[config.mk]
export PLATFORM = ihp-sg13g2
export DESIGN_NAME = uart_tx_fifo_flat
export DESIGN_NICKNAME = d
export VERILOG_FILES = /design/src/rtl/uart_tx_fifo_if.sv /design/src/rtl/uart_tx_fifo.sv /design/src/flat_wrapper.sv
export SDC_FILE = /design/constraint.sdc
export NUM_CORES = 1
export LEC_CHECK = 0
export BUFFER_PORTS_ARGS = -buffer_cell sg13g2_buf_1
export CAP_MARGIN = 20
export CORE_AREA = 18 18 252 255
export CTS_BUF_LIST = sg13g2_buf_2
export DETAILED_ROUTE_END_ITERATION = 10
export DIE_AREA = 0 0 270 273
export GPL_TIMING_DRIVEN = 0
export PLACE_DENSITY = 0.74
export SYNTH_ARGS = -nofsm -noshare
export SYNTH_HDL_FRONTEND = slang
export SYNTH_SLANG_ARGS = --single-unit
[constraint.sdc]
create_clock -name clk -period 2.62 [get_ports clk]
set_clock_uncertainty 0.2 [all_clocks]
set_input_delay 0.524 -clock clk [delete_from_list [all_inputs] [get_ports clk]]
set_output_delay 0.524 -clock clk [all_outputs]
set_load 0.1 [all_outputs]
[src/rtl/uart_tx_fifo_if.sv]
// Write-side handshake bundle for uart_tx_fifo: producer drives valid/data,
// the transmitter answers with ready.
interface uart_tx_fifo_if #(
  parameter int DATA_W = 16
) ();
  logic              wr_valid;
  logic [DATA_W-1:0] wr_data;
  logic              wr_ready;

  modport master (output wr_valid, output wr_data, input wr_ready);
  modport slave  (input wr_valid, input wr_data, output wr_ready);
endinterface

[src/rtl/uart_tx_fifo.sv]
// UART transmitter with transmit FIFO and runtime frame format.
// Define UART_TX_CTS_EN to add the cts_n flow-control input.
module uart_tx_fifo #(
  parameter int DATA_W     = 16,
  parameter int FIFO_DEPTH = 16,
  parameter int DIV_W      = 16
) (
  input  logic                          clk,
  input  logic                          rst,
  input  logic [DIV_W-1:0]              cfg_clk_div,
  input  logic [4:0]                    cfg_bits,
  input  logic                          cfg_parity_en,
  input  logic                          cfg_parity_odd,
  input  logic                          cfg_two_stop,
  uart_tx_fifo_if.slave                 wr,
`ifdef UART_TX_CTS_EN
  input  logic                          cts_n,
`endif
  output logic                          tx,
  output logic                          busy,
  output logic [$clog2(FIFO_DEPTH):0]   fifo_level
);

  localparam int AW   = $clog2(FIFO_DEPTH);
  localparam int LW   = AW + 1;
  localparam int NB_W = $clog2(DATA_W + 1);

  localparam logic [2:0] ST_IDLE   = 3'd0;
  localparam logic [2:0] ST_START  = 3'd1;
  localparam logic [2:0] ST_DATA   = 3'd2;
  localparam logic [2:0] ST_PARITY = 3'd3;
  localparam logic [2:0] ST_STOP1  = 3'd4;
  localparam logic [2:0] ST_STOP2  = 3'd5;

  // Effective data-bit count: 0 means 1, anything above DATA_W saturates.
  function automatic logic [NB_W-1:0] clamp_bits(input logic [4:0] b);
    logic [NB_W-1:0] r;
    if (b == 5'd0) begin
      r = NB_W'(1);
    end else if (int'(b) > DATA_W) begin
      r = NB_W'(DATA_W);
    end else begin
      r = NB_W'(b);
    end
    return r;
  endfunction

  function automatic logic frame_parity(input logic [DATA_W-1:0] word,
                                        input logic [NB_W-1:0]   nb,
                                        input logic              odd);
    logic p;
    p = odd;
    for (int i = 0; i < DATA_W; i++) begin
      if (i < int'(nb)) begin
        p = p ^ word[i];
      end else begin
        p = p;
      end
    end
    return p;
  endfunction

  logic [2:0]        state_q, state_d, state_n;
  logic [DIV_W-1:0]  cnt_q, cnt_d;
  logic [DIV_W-1:0]  div_q, div_d;
  logic [NB_W-1:0]   bit_q, bit_d, bit_n;
  logic [NB_W-1:0]   nbits_q, nbits_d;
  logic [DATA_W-1:0] shift_q, shift_d, shift_n;
  logic              par_q, par_d;
  logic              par_en_q, par_en_d;
  logic              two_stop_q, two_stop_d;
  logic [LW-1:0]     level_q, level_d;
  logic [AW-1:0]     wptr_q, wptr_d;
  logic [AW-1:0]     rptr_q, rptr_d;
  logic              tx_q, tx_d;
  logic              busy_q, busy_d;
  logic              ready_q, ready_d;
  logic [DATA_W-1:0] mem_q [FIFO_DEPTH];
  logic [DATA_W-1:0] head;
  logic              push, pop, bit_end, last_bit, can_start, start_ok;

`ifdef UART_TX_CTS_EN
  logic cts_meta_q, cts_sync_q;

  // Two-flop synchronizer; reset to "not clear" so nothing starts early.
  always_ff @(posedge clk) begin
    if (rst) begin
      cts_meta_q <= 1'b1;
      cts_sync_q <= 1'b1;
    end else begin
      cts_meta_q <= cts_n;
      cts_sync_q <= cts_meta_q;
    end
  end
  assign start_ok = ~cts_sync_q;
`else
  assign start_ok = 1'b1;
`endif

  assign head      = mem_q[rptr_q];
  assign push      = wr.wr_valid && ready_q;
  assign bit_end   = (cnt_q == div_q);
  assign last_bit  = (bit_q == nbits_q - NB_W'(1));
  assign can_start = (level_q != {LW{1'b0}}) && start_ok;

  // Frame sequencing; a pop at the end of a stop bit chains straight into START.
  always_comb begin
    state_n = state_q;
    shift_n = shift_q;
    bit_n   = bit_q;
    pop     = 1'b0;
    case (state_q)
      ST_IDLE:   pop = can_start;
      ST_START:  state_n = bit_end ? ST_DATA : ST_START;
      ST_DATA: begin
        if (bit_end) begin
          shift_n = shift_q >> 1'b1;
          if (last_bit) begin
            bit_n   = {NB_W{1'b0}};
            state_n = par_en_q ? ST_PARITY : ST_STOP1;
          end else begin
            bit_n   = bit_q + NB_W'(1);
            state_n = ST_DATA;
          end
        end else begin
          state_n = ST_DATA;
        end
      end
      ST_PARITY: state_n = bit_end ? ST_STOP1 : ST_PARITY;
      ST_STOP1: begin
        if (bit_end && two_stop_q) begin
          state_n = ST_STOP2;
        end else if (bit_end) begin
          pop     = can_start;
          state_n = ST_IDLE;
        end else begin
          state_n = ST_STOP1;
        end
      end
      ST_STOP2: begin
        if (bit_end) begin
          pop     = can_start;
          state_n = ST_IDLE;
        end else begin
          state_n = ST_STOP2;
        end
      end
      default:   state_n = ST_IDLE;
    endcase

    state_d    = pop ? ST_START : state_n;
    shift_d    = pop ? head : shift_n;
    bit_d      = pop ? {NB_W{1'b0}} : bit_n;
    div_d      = pop ? cfg_clk_div : div_q;
    nbits_d    = pop ? clamp_bits(cfg_bits) : nbits_q;
    par_en_d   = pop ? cfg_parity_en : par_en_q;
    two_stop_d = pop ? cfg_two_stop : two_stop_q;
    par_d      = pop ? frame_parity(head, clamp_bits(cfg_bits), cfg_parity_odd) : par_q;
    cnt_d      = (pop || (state_q == ST_IDLE) || bit_end) ? {DIV_W{1'b0}}
                                                          : cnt_q + DIV_W'(1);
  end

  // FIFO bookkeeping and registered outputs derived from next-state values.
  always_comb begin
    case ({push, pop})
      2'b10:   level_d = level_q + LW'(1);
      2'b01:   level_d = level_q - LW'(1);
      default: level_d = level_q;
    endcase
    wptr_d  = push ? wptr_q + AW'(1) : wptr_q;
    rptr_d  = pop ? rptr_q + AW'(1) : rptr_q;
    ready_d = (level_d != LW'(FIFO_DEPTH));
    busy_d  = (state_d != ST_IDLE) || (level_d != {LW{1'b0}});
    case (state_q)
      ST_IDLE:   tx_d = 1'b1;
      ST_START:  tx_d = 1'b0;
      ST_DATA:   tx_d = shift_q[0];
      ST_PARITY: tx_d = par_q;
      ST_STOP1:  tx_d = 1'b1;
      ST_STOP2:  tx_d = 1'b1;
      default:   tx_d = 1'b1;
    endcase
  end

  // State registers.
  always_ff @(posedge clk) begin
    if (rst) begin
      state_q    <= ST_IDLE;
      cnt_q      <= {DIV_W{1'b0}};
      div_q      <= {DIV_W{1'b0}};
      bit_q      <= {NB_W{1'b0}};
      nbits_q    <= NB_W'(1);
      shift_q    <= {DATA_W{1'b0}};
      par_q      <= 1'b0;
      par_en_q   <= 1'b0;
      two_stop_q <= 1'b0;
      level_q    <= {LW{1'b0}};
      wptr_q     <= {AW{1'b0}};
      rptr_q     <= {AW{1'b0}};
      tx_q       <= 1'b1;
      busy_q     <= 1'b0;
      ready_q    <= 1'b1;
    end else begin
      state_q    <= state_d;
      cnt_q      <= cnt_d;
      div_q      <= div_d;
      bit_q      <= bit_d;
      nbits_q    <= nbits_d;
      shift_q    <= shift_d;
      par_q      <= par_d;
      par_en_q   <= par_en_d;
      two_stop_q <= two_stop_d;
      level_q    <= level_d;
      wptr_q     <= wptr_d;
      rptr_q     <= rptr_d;
      tx_q       <= tx_d;
      busy_q     <= busy_d;
      ready_q    <= ready_d;
    end
  end

  // FIFO storage is not cleared; the pointers define validity.
  always_ff @(posedge clk) begin
    if (!rst && push) begin
      mem_q[wptr_q] <= wr.wr_data;
    end
  end

  assign wr.wr_ready = ready_q;
  assign tx          = tx_q;
  assign busy        = busy_q;
  assign fifo_level  = level_q;

endmodule

[src/flat_wrapper.sv]
// flat-port wrapper written by rule: the top's interface ports become plain ports
module uart_tx_fifo_flat 
#(
  parameter int DATA_W     = 16,
  parameter int FIFO_DEPTH = 16,
  parameter int DIV_W      = 16
)
  (clk, rst, cfg_clk_div, cfg_bits, cfg_parity_en, cfg_parity_odd, cfg_two_stop, tx, busy, fifo_level, wr_wr_valid, wr_wr_data, wr_wr_ready);
  uart_tx_fifo_if #(.DATA_W(DATA_W)) wr_i ();
  input  logic clk;
  input  logic rst;
  input  logic [DIV_W-1:0] cfg_clk_div;
  input  logic [4:0] cfg_bits;
  input  logic cfg_parity_en;
  input  logic cfg_parity_odd;
  input  logic cfg_two_stop;
  output logic tx;
  output logic busy;
  output logic [$clog2(FIFO_DEPTH):0] fifo_level;
  input wire logic [$bits(wr_i.wr_valid)-1:0] wr_wr_valid;
  input wire logic [$bits(wr_i.wr_data)-1:0] wr_wr_data;
  output wire logic [$bits(wr_i.wr_ready)-1:0] wr_wr_ready;
  assign wr_i.wr_valid = wr_wr_valid;
  assign wr_i.wr_data = wr_wr_data;
  assign wr_wr_ready = wr_i.wr_ready;
  uart_tx_fifo #(.DATA_W(DATA_W), .FIFO_DEPTH(FIFO_DEPTH), .DIV_W(DIV_W)) u_core (.clk(clk), .rst(rst), .cfg_clk_div(cfg_clk_div), .cfg_bits(cfg_bits), .cfg_parity_en(cfg_parity_en), .cfg_parity_odd(cfg_parity_odd), .cfg_two_stop(cfg_two_stop), .wr(wr_i), .tx(tx), .busy(busy), .fifo_level(fifo_level));
endmodule
==> reports/results.txt, run 1 <==
Status -> complete, but fails checks
Failing checks -> max-fanout violations
Avg Vias per Cell -> 5.74
1st-iter DRT viols -> 435
Power Total -> 14.1 mW
Yosys warnings -> 1
Final Cell Area -> 0.0345 mm²
Core box area -> 0.0548 mm²
Synthesized area -> 0.0297 mm²
Post-Syn Instances -> 1266
Metal3 WL post-DR -> 25500 µm
Area after DPL -> 0.0329 mm²
Critical path launch point type -> flop
Worst-path cell with the longest stage delay -> o21ai_1
Worst-path clk slew -> 0.06 ns
Total global-route track usage -> 10.3%
DRT Pass-1 Iters -> 4
GRT overflow -> 0
DRC violations left -> 0
Slew HR -> 81.5%
FF-to-FF setup slack -> 0.03 ns
Critical path peak fanout -> 8
Post-layout util -> 63.1%
Root Driver -> buf_2
Most common cell after layout, fill and taps aside -> tiehi
Peak VDD IR -> 0.00532 V
CTS H-tree lvls -> 4
IO Port Bufs -> 28
Top routing layer used -> Metal5
Largest net degree at the start of global routing -> 17
Critical path type -> flop to flop
Area Growth Syn to Fin -> 16.1%
Final #Nets -> 1871
# setup viols final -> 0
N_taps -> 0
Power density cells -> 409 mW/mm²
MaxCap Viol Count -> 0
Worst skew pair latency -> 0.51 ns
Worst hold path startpoint -> wr_wr_data[4]
Vert. Die Dim -> 273 µm
FMAX -> 386 MHz
RSZ-0062 raised after global routing -> true
Die Area -> 0.0737 mm²
Post-Route Hold Slack -> 0.0826 ns
Metal2 wire length -> 30800 µm
Wire per inst -> 30.7 µm
Total wire length -> 57500 µm
Total clock sinks -> 340
Vias in the first global route -> 11466
I/O Pins -> 51
Max incr delay on CP -> 0.25 ns
Longest Clk Path Bufs -> 3
Crit end category -> flop
DP Wirelength -> 42500 µm
Critical path arrival -> 2.76 ns
Routability cong. -> 0.451
Data required, critical path -> 2.79 ns
Share of cells above drive strength 1 -> 8.39%
Ant. Diodes -> 0
Worst path cell trace -> buf_2 > buf_2 > buf_2 > buf_4 > buf_2 > mux4_1 > mux2_1 > o21ai_1 > a21oi_1 > xnor2_1 > xnor2_1 > xnor2_1 > xnor2_1 > o21ai_1
Final Hold Fails -> 0
Tmin final -> 2.59 ns
Metal4 wire len -> 1120 µm
Sequential area share after synthesis -> 56.0%
Most frequent cells in the layout -> 340 x tiehi, 339 x dfrbpq_1, 307 x mux2_1, 182 x buf_1, 120 x buf_2
Static Leak -> 1440 nW
Type of the tightest min-delay check -> input port to flop
Via count -> 10746
Post-Syn Area per Cell -> 23.5 µm²
Tightest Pin Transition -> 0.464 ns
Starting Density -> 54.3%
Initial antenna violation count -> 1
Die Width -> 270 µm
Max-fanout violation count -> 1
Yosys reg bits -> 340
Period Utilization, post-route -> 98.8%
Setup tns final -> 0 ns
Cts bufs inserted -> 97
Fill count -> 2625
Final ANT Viol Nets -> 0
Final Slew Violations -> 0
Row cnt -> 62
Synth cell types -> 36
Global-route wire length before repair -> 86000 µm
CTS tree -> done
-- where the power goes --
group	total [mW]	internal, mW	switching, mW
combinational	3.56	1.76	1.80
clock	2.10	0.780	1.32
sequential	8.47	8.14	0.326
total	14.1	10.7	3.44
-- area by class of cell --
class / count / area (µm²) / share of cell area [%]
Buffer: 124 / 1080 / 3.13
Clock buffer: 97 / 880 / 2.55
Clock inverter: 45 / 254 / 0.735
Inverter: 19 / 105 / 0.305
Multi-Input combinational cell: 781 / 11900 / 34.5
Sequential cell: 340 / 16700 / 48.2
Tie cell: 340 / 2470 / 7.14
Timing Repair Buffer: 125 / 1200 / 3.47
-- critical path, delay by kind of cell (launching register included) --
family                    cells  cell delay [ns]
xor gates and xnor gates      4             0.46
AOI/OAI and AO/OA             3             0.44
muxes                         2             0.31
DFF                           1             0.18
buffers and inverters         5             0.86
-- logic make-up (layout without fill, tap and decap cells) --
logic type	Yosys count	count (layout)	synth area share, %
XOR/XNOR	66	66	3.22
flip-flops	340	340	56.0
buffers and inverters	144	410	3.99
multiplexers	367	367	26.4
other	1	340	0.0244
AO/OA/AOI/OAI	92	92	3.03
AND/OR/NAND/NOR	256	256	7.31
-- sequential cells by signal, indices dropped and copies added (netlist names), 3 cells and up, named ones only --
register	cells
u_core.bit_q	5
u_core.state_q	3
u_core.wptr_q	4
u_core.shift_q	16
u_core.fifo_level	5
u_core.nbits_q	5
u_core.cnt_q	16
u_core.mem_q	256
u_core.rptr_q	4
u_core.div_q	16
-- stage by stage --
step / instances / setup slack, ns
after global placement: 1633 / -0.0902
after global routing: 1871 / -0.0904
after CTS: 1866 / 0.0143
final: 1871 / 0.0307
after detailed placement: 1707 / -0.780
after floorplan: 1605 / 0.492
-- metal layers --
layer / vias up / global-route usage (%)
Metal5: - / 0
Metal4: 2 / 0.153
Metal3: 159 / 16.3
Metal2: 4964 / 25.5
Metal1: 5621 / -
-- synthesized netlist by cell type, drive strengths merged --
cell type,n,area (µm²)
mux2,307,5570
and4,2,29.0
a21oi,53,486
a22oi,15,163
nor3,24,218
nor2b,15,136
or2,3,27.2
a221oi,5,72.6
o21ai,17,154
and2,5,45.4
xor2,21,305
nor4,7,98.0
buf,125,1080
nand3b,3,38.1
nand4,10,109
inv,19,105
nand2b,10,90.7
mux4,60,2290
nor2,75,548
a21o,2,25.4
nand3,18,163
or3,5,63.5
dfrbpq,340,16700
xnor2,45,653
tiehi,1,7.26
or4,2,29.0
nand2,74,541
and3,3,38.1
-- final timing paths --
| check | to | depth (start not counted) |
|---|---|---|
| worst max-delay path | u_core.par_q$_SDFFE_PP0P_ | 14 |
| worst min-delay path | u_core.mem_q[2][4]$_DFFE_PP_ | 2 |
| worst max register to register | u_core.par_q$_SDFFE_PP0P_ | 14 |
| worst min register to register | u_core.shift_q[9]$_SDFFE_PP0P_ | 2 |
-- what timing repair did --
action                     CTS  global route
pin swaps                    0             1
setup buffers                1             2
cloned                       0             0
gates resized for setup     25             5
hold endpoints to repair    17             3
hold buffers                17             3
setup endpoints to repair    6            30
No activity file was read; power rests on OpenSTA's default activity.
==> run 2: changes to the inputs <==
--- a/config.mk
+++ b/config.mk
@@ -11,2 +11,3 @@
 export CTS_BUF_LIST = sg13g2_buf_2
+export CTS_CLUSTER_DIAMETER = 150
 export DETAILED_ROUTE_END_ITERATION = 10
==> constraint.sdc (replaced) <==
create_clock -name clk -period 2.62 [get_ports clk]
set_clock_uncertainty 0.2 [all_clocks]
set_input_delay 0.262 -clock clk [delete_from_list [all_inputs] [get_ports clk]]
set_output_delay 0.262 -clock clk [all_outputs]
set_load 0.1 [all_outputs]
==> reports/results.txt, run 2 (synthesis gave the netlist of run 1 again) <==
Initial antenna violation count -> 1
Wire per inst -> 31.4 µm
Data required, critical path -> 2.76 ns
Switching share of power -> 24.1%
Metal2 wire length -> 30200 µm
Ant. Diodes -> 0
Via count -> 10657
Final Slew Violations -> 0
Metal3 WL post-DR -> 25100 µm
Critical path type -> flop to flop
Comb power frac -> 26.5%
Row cnt -> 62
Vert. Die Dim -> 273 µm
Multi-input logic area -> 0.0119 mm²
IO Port Bufs -> 28
Slew HR -> 82.5%
DRC violations left -> 0
Final #Nets -> 1849
Final Hold Fails -> 0
Max-fanout violation count -> 0
Place WS -> -0.780 ns
Avg Vias per Cell -> 5.89
DRT Pass-1 Iters -> 5
Flip-flop count of the largest register after layout -> 256
Worst skew pair latency -> 0.49 ns
Status -> finished clean
Period Utilization, post-route -> 98.9%
Cts bufs inserted -> 52
1st-iter DRT viols -> 415
Sequential standard cell area -> 0.0167 mm²
Critical path launch point type -> flop
FMAX -> 386 MHz
Total global-route track usage -> 10.1%
Post-Route Hold Slack -> 0.116 ns
GRT overflow -> 0
Cell Int Power -> 10.3 mW
N_taps -> 0
I/O Pins -> 51
Total clock sinks -> 340
Die Width -> 270 µm
Root Driver -> buf_2
Psw -> 3.27 mW
Longest Clk Path Bufs -> 3
Most common cell after layout, fill and taps aside -> tiehi
Tightest Pin Transition -> 0.440 ns
Tmin final -> 2.59 ns
CTS tree -> done
CTS H-tree lvls -> 3
Power density cells -> 395 mW/mm²
Largest net degree at the start of global routing -> 9
Type of the tightest min-delay check -> input port to flop
Area Growth Syn to Fin -> 15.3%
Critical path arrival -> 2.73 ns
Die Area -> 0.0737 mm²
Routability cong. -> 0.451
Vias in the first global route -> 11284
Setup tns final -> 0 ns
Post-layout util -> 62.6%
Reg power frac -> 62.0%
Peak VDD IR -> 0.00586 V
RSZ-0062 raised after global routing -> true
Total wire length -> 56800 µm
Critical path peak fanout -> 8
Metal4 wire len -> 1500 µm
Worst hold path startpoint -> cfg_clk_div[6]
Most frequent cells in the layout -> 340 x tiehi, 339 x dfrbpq_1, 307 x mux2_1, 183 x buf_1, 80 x buf_2
Worst-path clk slew -> 0.09 ns
Share of cells above drive strength 1 -> 6.24%
# setup viols final -> 0
MaxCap Viol Count -> 0
Fill count -> 2612
Static Leak -> 1460 nW
Global-route wire length before repair -> 85200 µm
DP Wirelength -> 42500 µm
Core box area -> 0.0548 mm²
Final ANT Viol Nets -> 0
Final worst-path setup slack -> 0.0296 ns
Clock Power Share -> 11.5%
Starting Density -> 54.3%
Crit end category -> flop
Top reg by flops -> u_core.mem_q
[run 2: changes by cell type in the layout (fill, tap and decap cells not counted)]
cell           previous run  this run
dlygate4sd3_1            20        42
inv_2                     6         1
buf_2                   120        80
buf_4                    16        17
inv_4                     0         1
inv_1                    58        18
buf_1                   182       183
buf_8                     8         7
[run 2: final timing paths]
path | endpoint | slack [ns] | depth (start not counted)
worst max-delay path | u_core.par_q$_SDFFE_PP0P_ | 0.03 | 14
worst min-delay path | u_core.div_q[6]$_SDFFE_PP0P_ | 0.12 | 4
worst max register to register | u_core.par_q$_SDFFE_PP0P_ | 0.03 | 14
worst min register to register | u_core.shift_q[9]$_SDFFE_PP0P_ | 0.12 | 2
[run 2: power by group through the flow]
stage	registers [mW]	logic, mW	clock network (mW)
floorplan	8.59	2.54	0
global placement	8.55	3.33	0
detailed placement	8.58	3.49	0
CTS	8.40	3.55	1.56
global route	8.45	3.91	1.74
finish	8.40	3.60	1.56
[run 2: layout make-up]
cell class | instances | area share, %
buffer | 124 | 3.15
clock inverter | 1 | 0.0317
clock buffer | 57 | 1.51
tie | 340 | 7.20
timing repair buffer | 148 | 4.53
inverter | 19 | 0.307
multi-input combinational | 781 | 34.7
sequential | 340 | 48.6
[run 2: through the flow]
stage	instances	area, µm²	power, mW
floorplan	1605	32200	11.1
global placement	1633	32400	11.9
detailed placement	1707	32900	12.1
CTS	1807	34200	13.5
global route	1810	34300	14.1
finish	1810	34300	13.6
[run 2: routing by layer]
layer   share of wire [%]  track usage, %  vias to the layer above
Metal4                2.6           0.301                        2
Metal5              0.037               0                        -
Metal2                 53            25.3                     4921
Metal3                 44            16.0                      194
Metal1                  -               -                     5540
[run 2: repair_timing]
| item | CTS | global route |
|---|---|---|
| hold buffers | 42 | 0 |
| endpoints found under the setup margin | 6 | 31 |
| endpoints found under the hold margin | 158 | 0 |
| pin swaps | 0 | 1 |
| setup buffers | 1 | 3 |
| resized for setup | 25 | 4 |
[run 2: worst max-delay path: stages (launching register included)]
cell	delay, ns
dfrbpq_1	0.21
buf_2	0.11
buf_2	0.14
buf_2	0.22
buf_4	0.17
buf_2	0.21
mux4_1	0.18
mux2_1	0.13
o21ai_1	0.23
a21oi_1	0.11
xnor2_1	0.13
xnor2_1	0.11
xnor2_1	0.11
xnor2_1	0.11
o21ai_1	0.09
==> run 3: changes to the inputs <==
- REMOVE_ABC_BUFFERS: not set -> 1
- clock period: 2.62 -> 3.1 ns (I/O delays scaled with it)
==> reports/results.txt, run 3 (synthesis gave the netlist of run 1 again) <==
CTS H-tree lvls -> 3
IO Port Bufs -> 50
Via count -> 10576
Critical path type -> input port to flop
CTS tree -> done
Share of cells above drive strength 1 -> 3.80%
Vert. Die Dim -> 273 µm
DRT Pass-1 Iters -> 4
Row cnt -> 62
Worst skew pair latency -> 0.49 ns
Total global-route track usage -> 9.86%
Final Hold Fails -> 0
Most frequent cells in the layout -> 340 x dfrbpq_1, 340 x tiehi, 307 x mux2_1, 181 x buf_1, 74 x nor2_1
Die Width -> 270 µm
Place WS -> 0.0674 ns
Final #Nets -> 1804
Type of the tightest min-delay check -> flop to flop
FMAX -> 336 MHz
MaxCap Viol Count -> 0
Power density cells -> 335 mW/mm²
Setup crit start -> rst
# setup viols final -> 0
N_taps -> 0
Initial antenna violation count -> 2
Core box area -> 0.0548 mm²
Period Utilization, post-route -> 95.9%
Worst hold path startpoint -> u_core.nbits_q[4]$_SDFFE_PP0P_
GRT overflow -> 0
Crit end category -> flop
Max-fanout violation count -> 0
Vias in the first global route -> 11074
Final Cell Area -> 0.0337 mm²
Slew HR -> 78.3%
Critical path peak fanout -> 8
Metal3 WL post-DR -> 24100 µm
Cts bufs inserted -> 52
Starting Density -> 54.3%
Tmin final -> 2.97 ns
I/O Pins -> 51
Total wire length -> 55700 µm
Final ANT Viol Nets -> 0
DP Wirelength -> 41400 µm
1st-iter DRT viols -> 543
Tightest Pin Transition -> 0.543 ns
Ant. Diodes -> 0
Final worst-path setup slack -> 0.128 ns
Area Growth Syn to Fin -> 13.3%
Die Area -> 0.0737 mm²
Worst-path clk slew -> 0.08 ns
Data required, critical path -> 3.24 ns
Final Slew Violations -> 0
Power Total -> 11.3 mW
Metal4 wire len -> 2770 µm
Flip-flop count of the largest register after layout -> 256
Top reg by flops -> u_core.mem_q
Root Driver -> buf_2
Fill count -> 2645
DRC violations left -> 0
Static Leak -> 1490 nW
Metal2 wire length -> 28800 µm
Post-layout util -> 61.5%
Critical path arrival -> 3.11 ns
Longest Clk Path Bufs -> 3
Largest net degree at the start of global routing -> 9
Total clock sinks -> 340
Peak VDD IR -> 0.00802 V
Wire per inst -> 31.6 µm
Avg Vias per Cell -> 5.99
Critical path launch point type -> input port
Routability cong. -> 0.449
Global-route wire length before repair -> 83100 µm
RSZ-0062 raised after global routing -> false
Status -> finished clean
Area after DPL -> 0.0325 mm²
## run 3: cell count changes in the layout (fill, tap and decap cells not counted)
cell | previous run | this run
buf_2 | 80 | 60
buf_4 | 17 | 0
buf_8 | 7 | 0
buf_1 | 183 | 181
dfrbpq_1 | 339 | 340
dfrbpq_2 | 1 | 0
dlygate4sd3_1 | 42 | 43
nor4_1 | 4 | 5
nor4_2 | 3 | 2
## run 3: per-layer routing
metal   track usage (%)  vias up  part of all wire, %
Metal1                -     5438                    -
Metal2             24.4     4896                   52
Metal3             15.3      240                   43
Metal4            0.874        2                  5.0
Metal5                0        -                0.025
## run 3: final timing paths
check / slack (ns) / to / cells past startpoint
hold / removal: 0.12 / u_core.nbits_q[4]$_SDFFE_PP0P_ / 2
hold reg to reg: 0.12 / u_core.nbits_q[4]$_SDFFE_PP0P_ / 2
setup reg to reg: 0.24 / u_core.par_q$_SDFFE_PP0P_ / 12
setup / recovery: 0.13 / u_core.mem_q[2][8]$_DFFE_PP_ / 11
## run 3: timing repair
item,CTS,global route
hold buffers,36,7
gates resized for setup,0,3
hold endpoints to repair,64,64
setup buffers,0,0
setup endpoints to repair,0,1
## run 3: power by group
| part | internal, mW | switching, mW |
|---|---|---|
| Sequential | 6.83 | 0.278 |
| Combinational | 1.40 | 1.47 |
| Clock | 0.369 | 0.952 |
## run 3: cell type report
type	count	area, µm²	share of cell area, %
Inverter	19	105	0.312
Timing Repair Buffer	227	2040	6.06
Clock inverter	1	10.9	0.0323
Sequential cell	340	16700	49.4
Clock buffer	57	517	1.53
Multi-Input combinational cell	781	11900	35.3
Tie cell	340	2470	7.32
## run 3: per-stage QoR
step	setup TNS [ns]	instances	hold WS (ns)
floorplan	-0.186	1480	0.0708
global placement	-127.29	1530	0.0865
detailed placement	0	1664	0.0949
CTS	0	1758	0.00110
global route	0	1765	0.101
finish	0	1765	0.120
## run 3: critical path: stages
cell	delay, ns
dlygate4sd3_1	0.36
buf_1	0.10
buf_1	0.13
buf_1	0.18
buf_1	0.18
nor2_1	0.14
nand3b_1	0.20
nor3_1	0.48
buf_1	0.42
buf_1	0.39
mux2_1	0.24
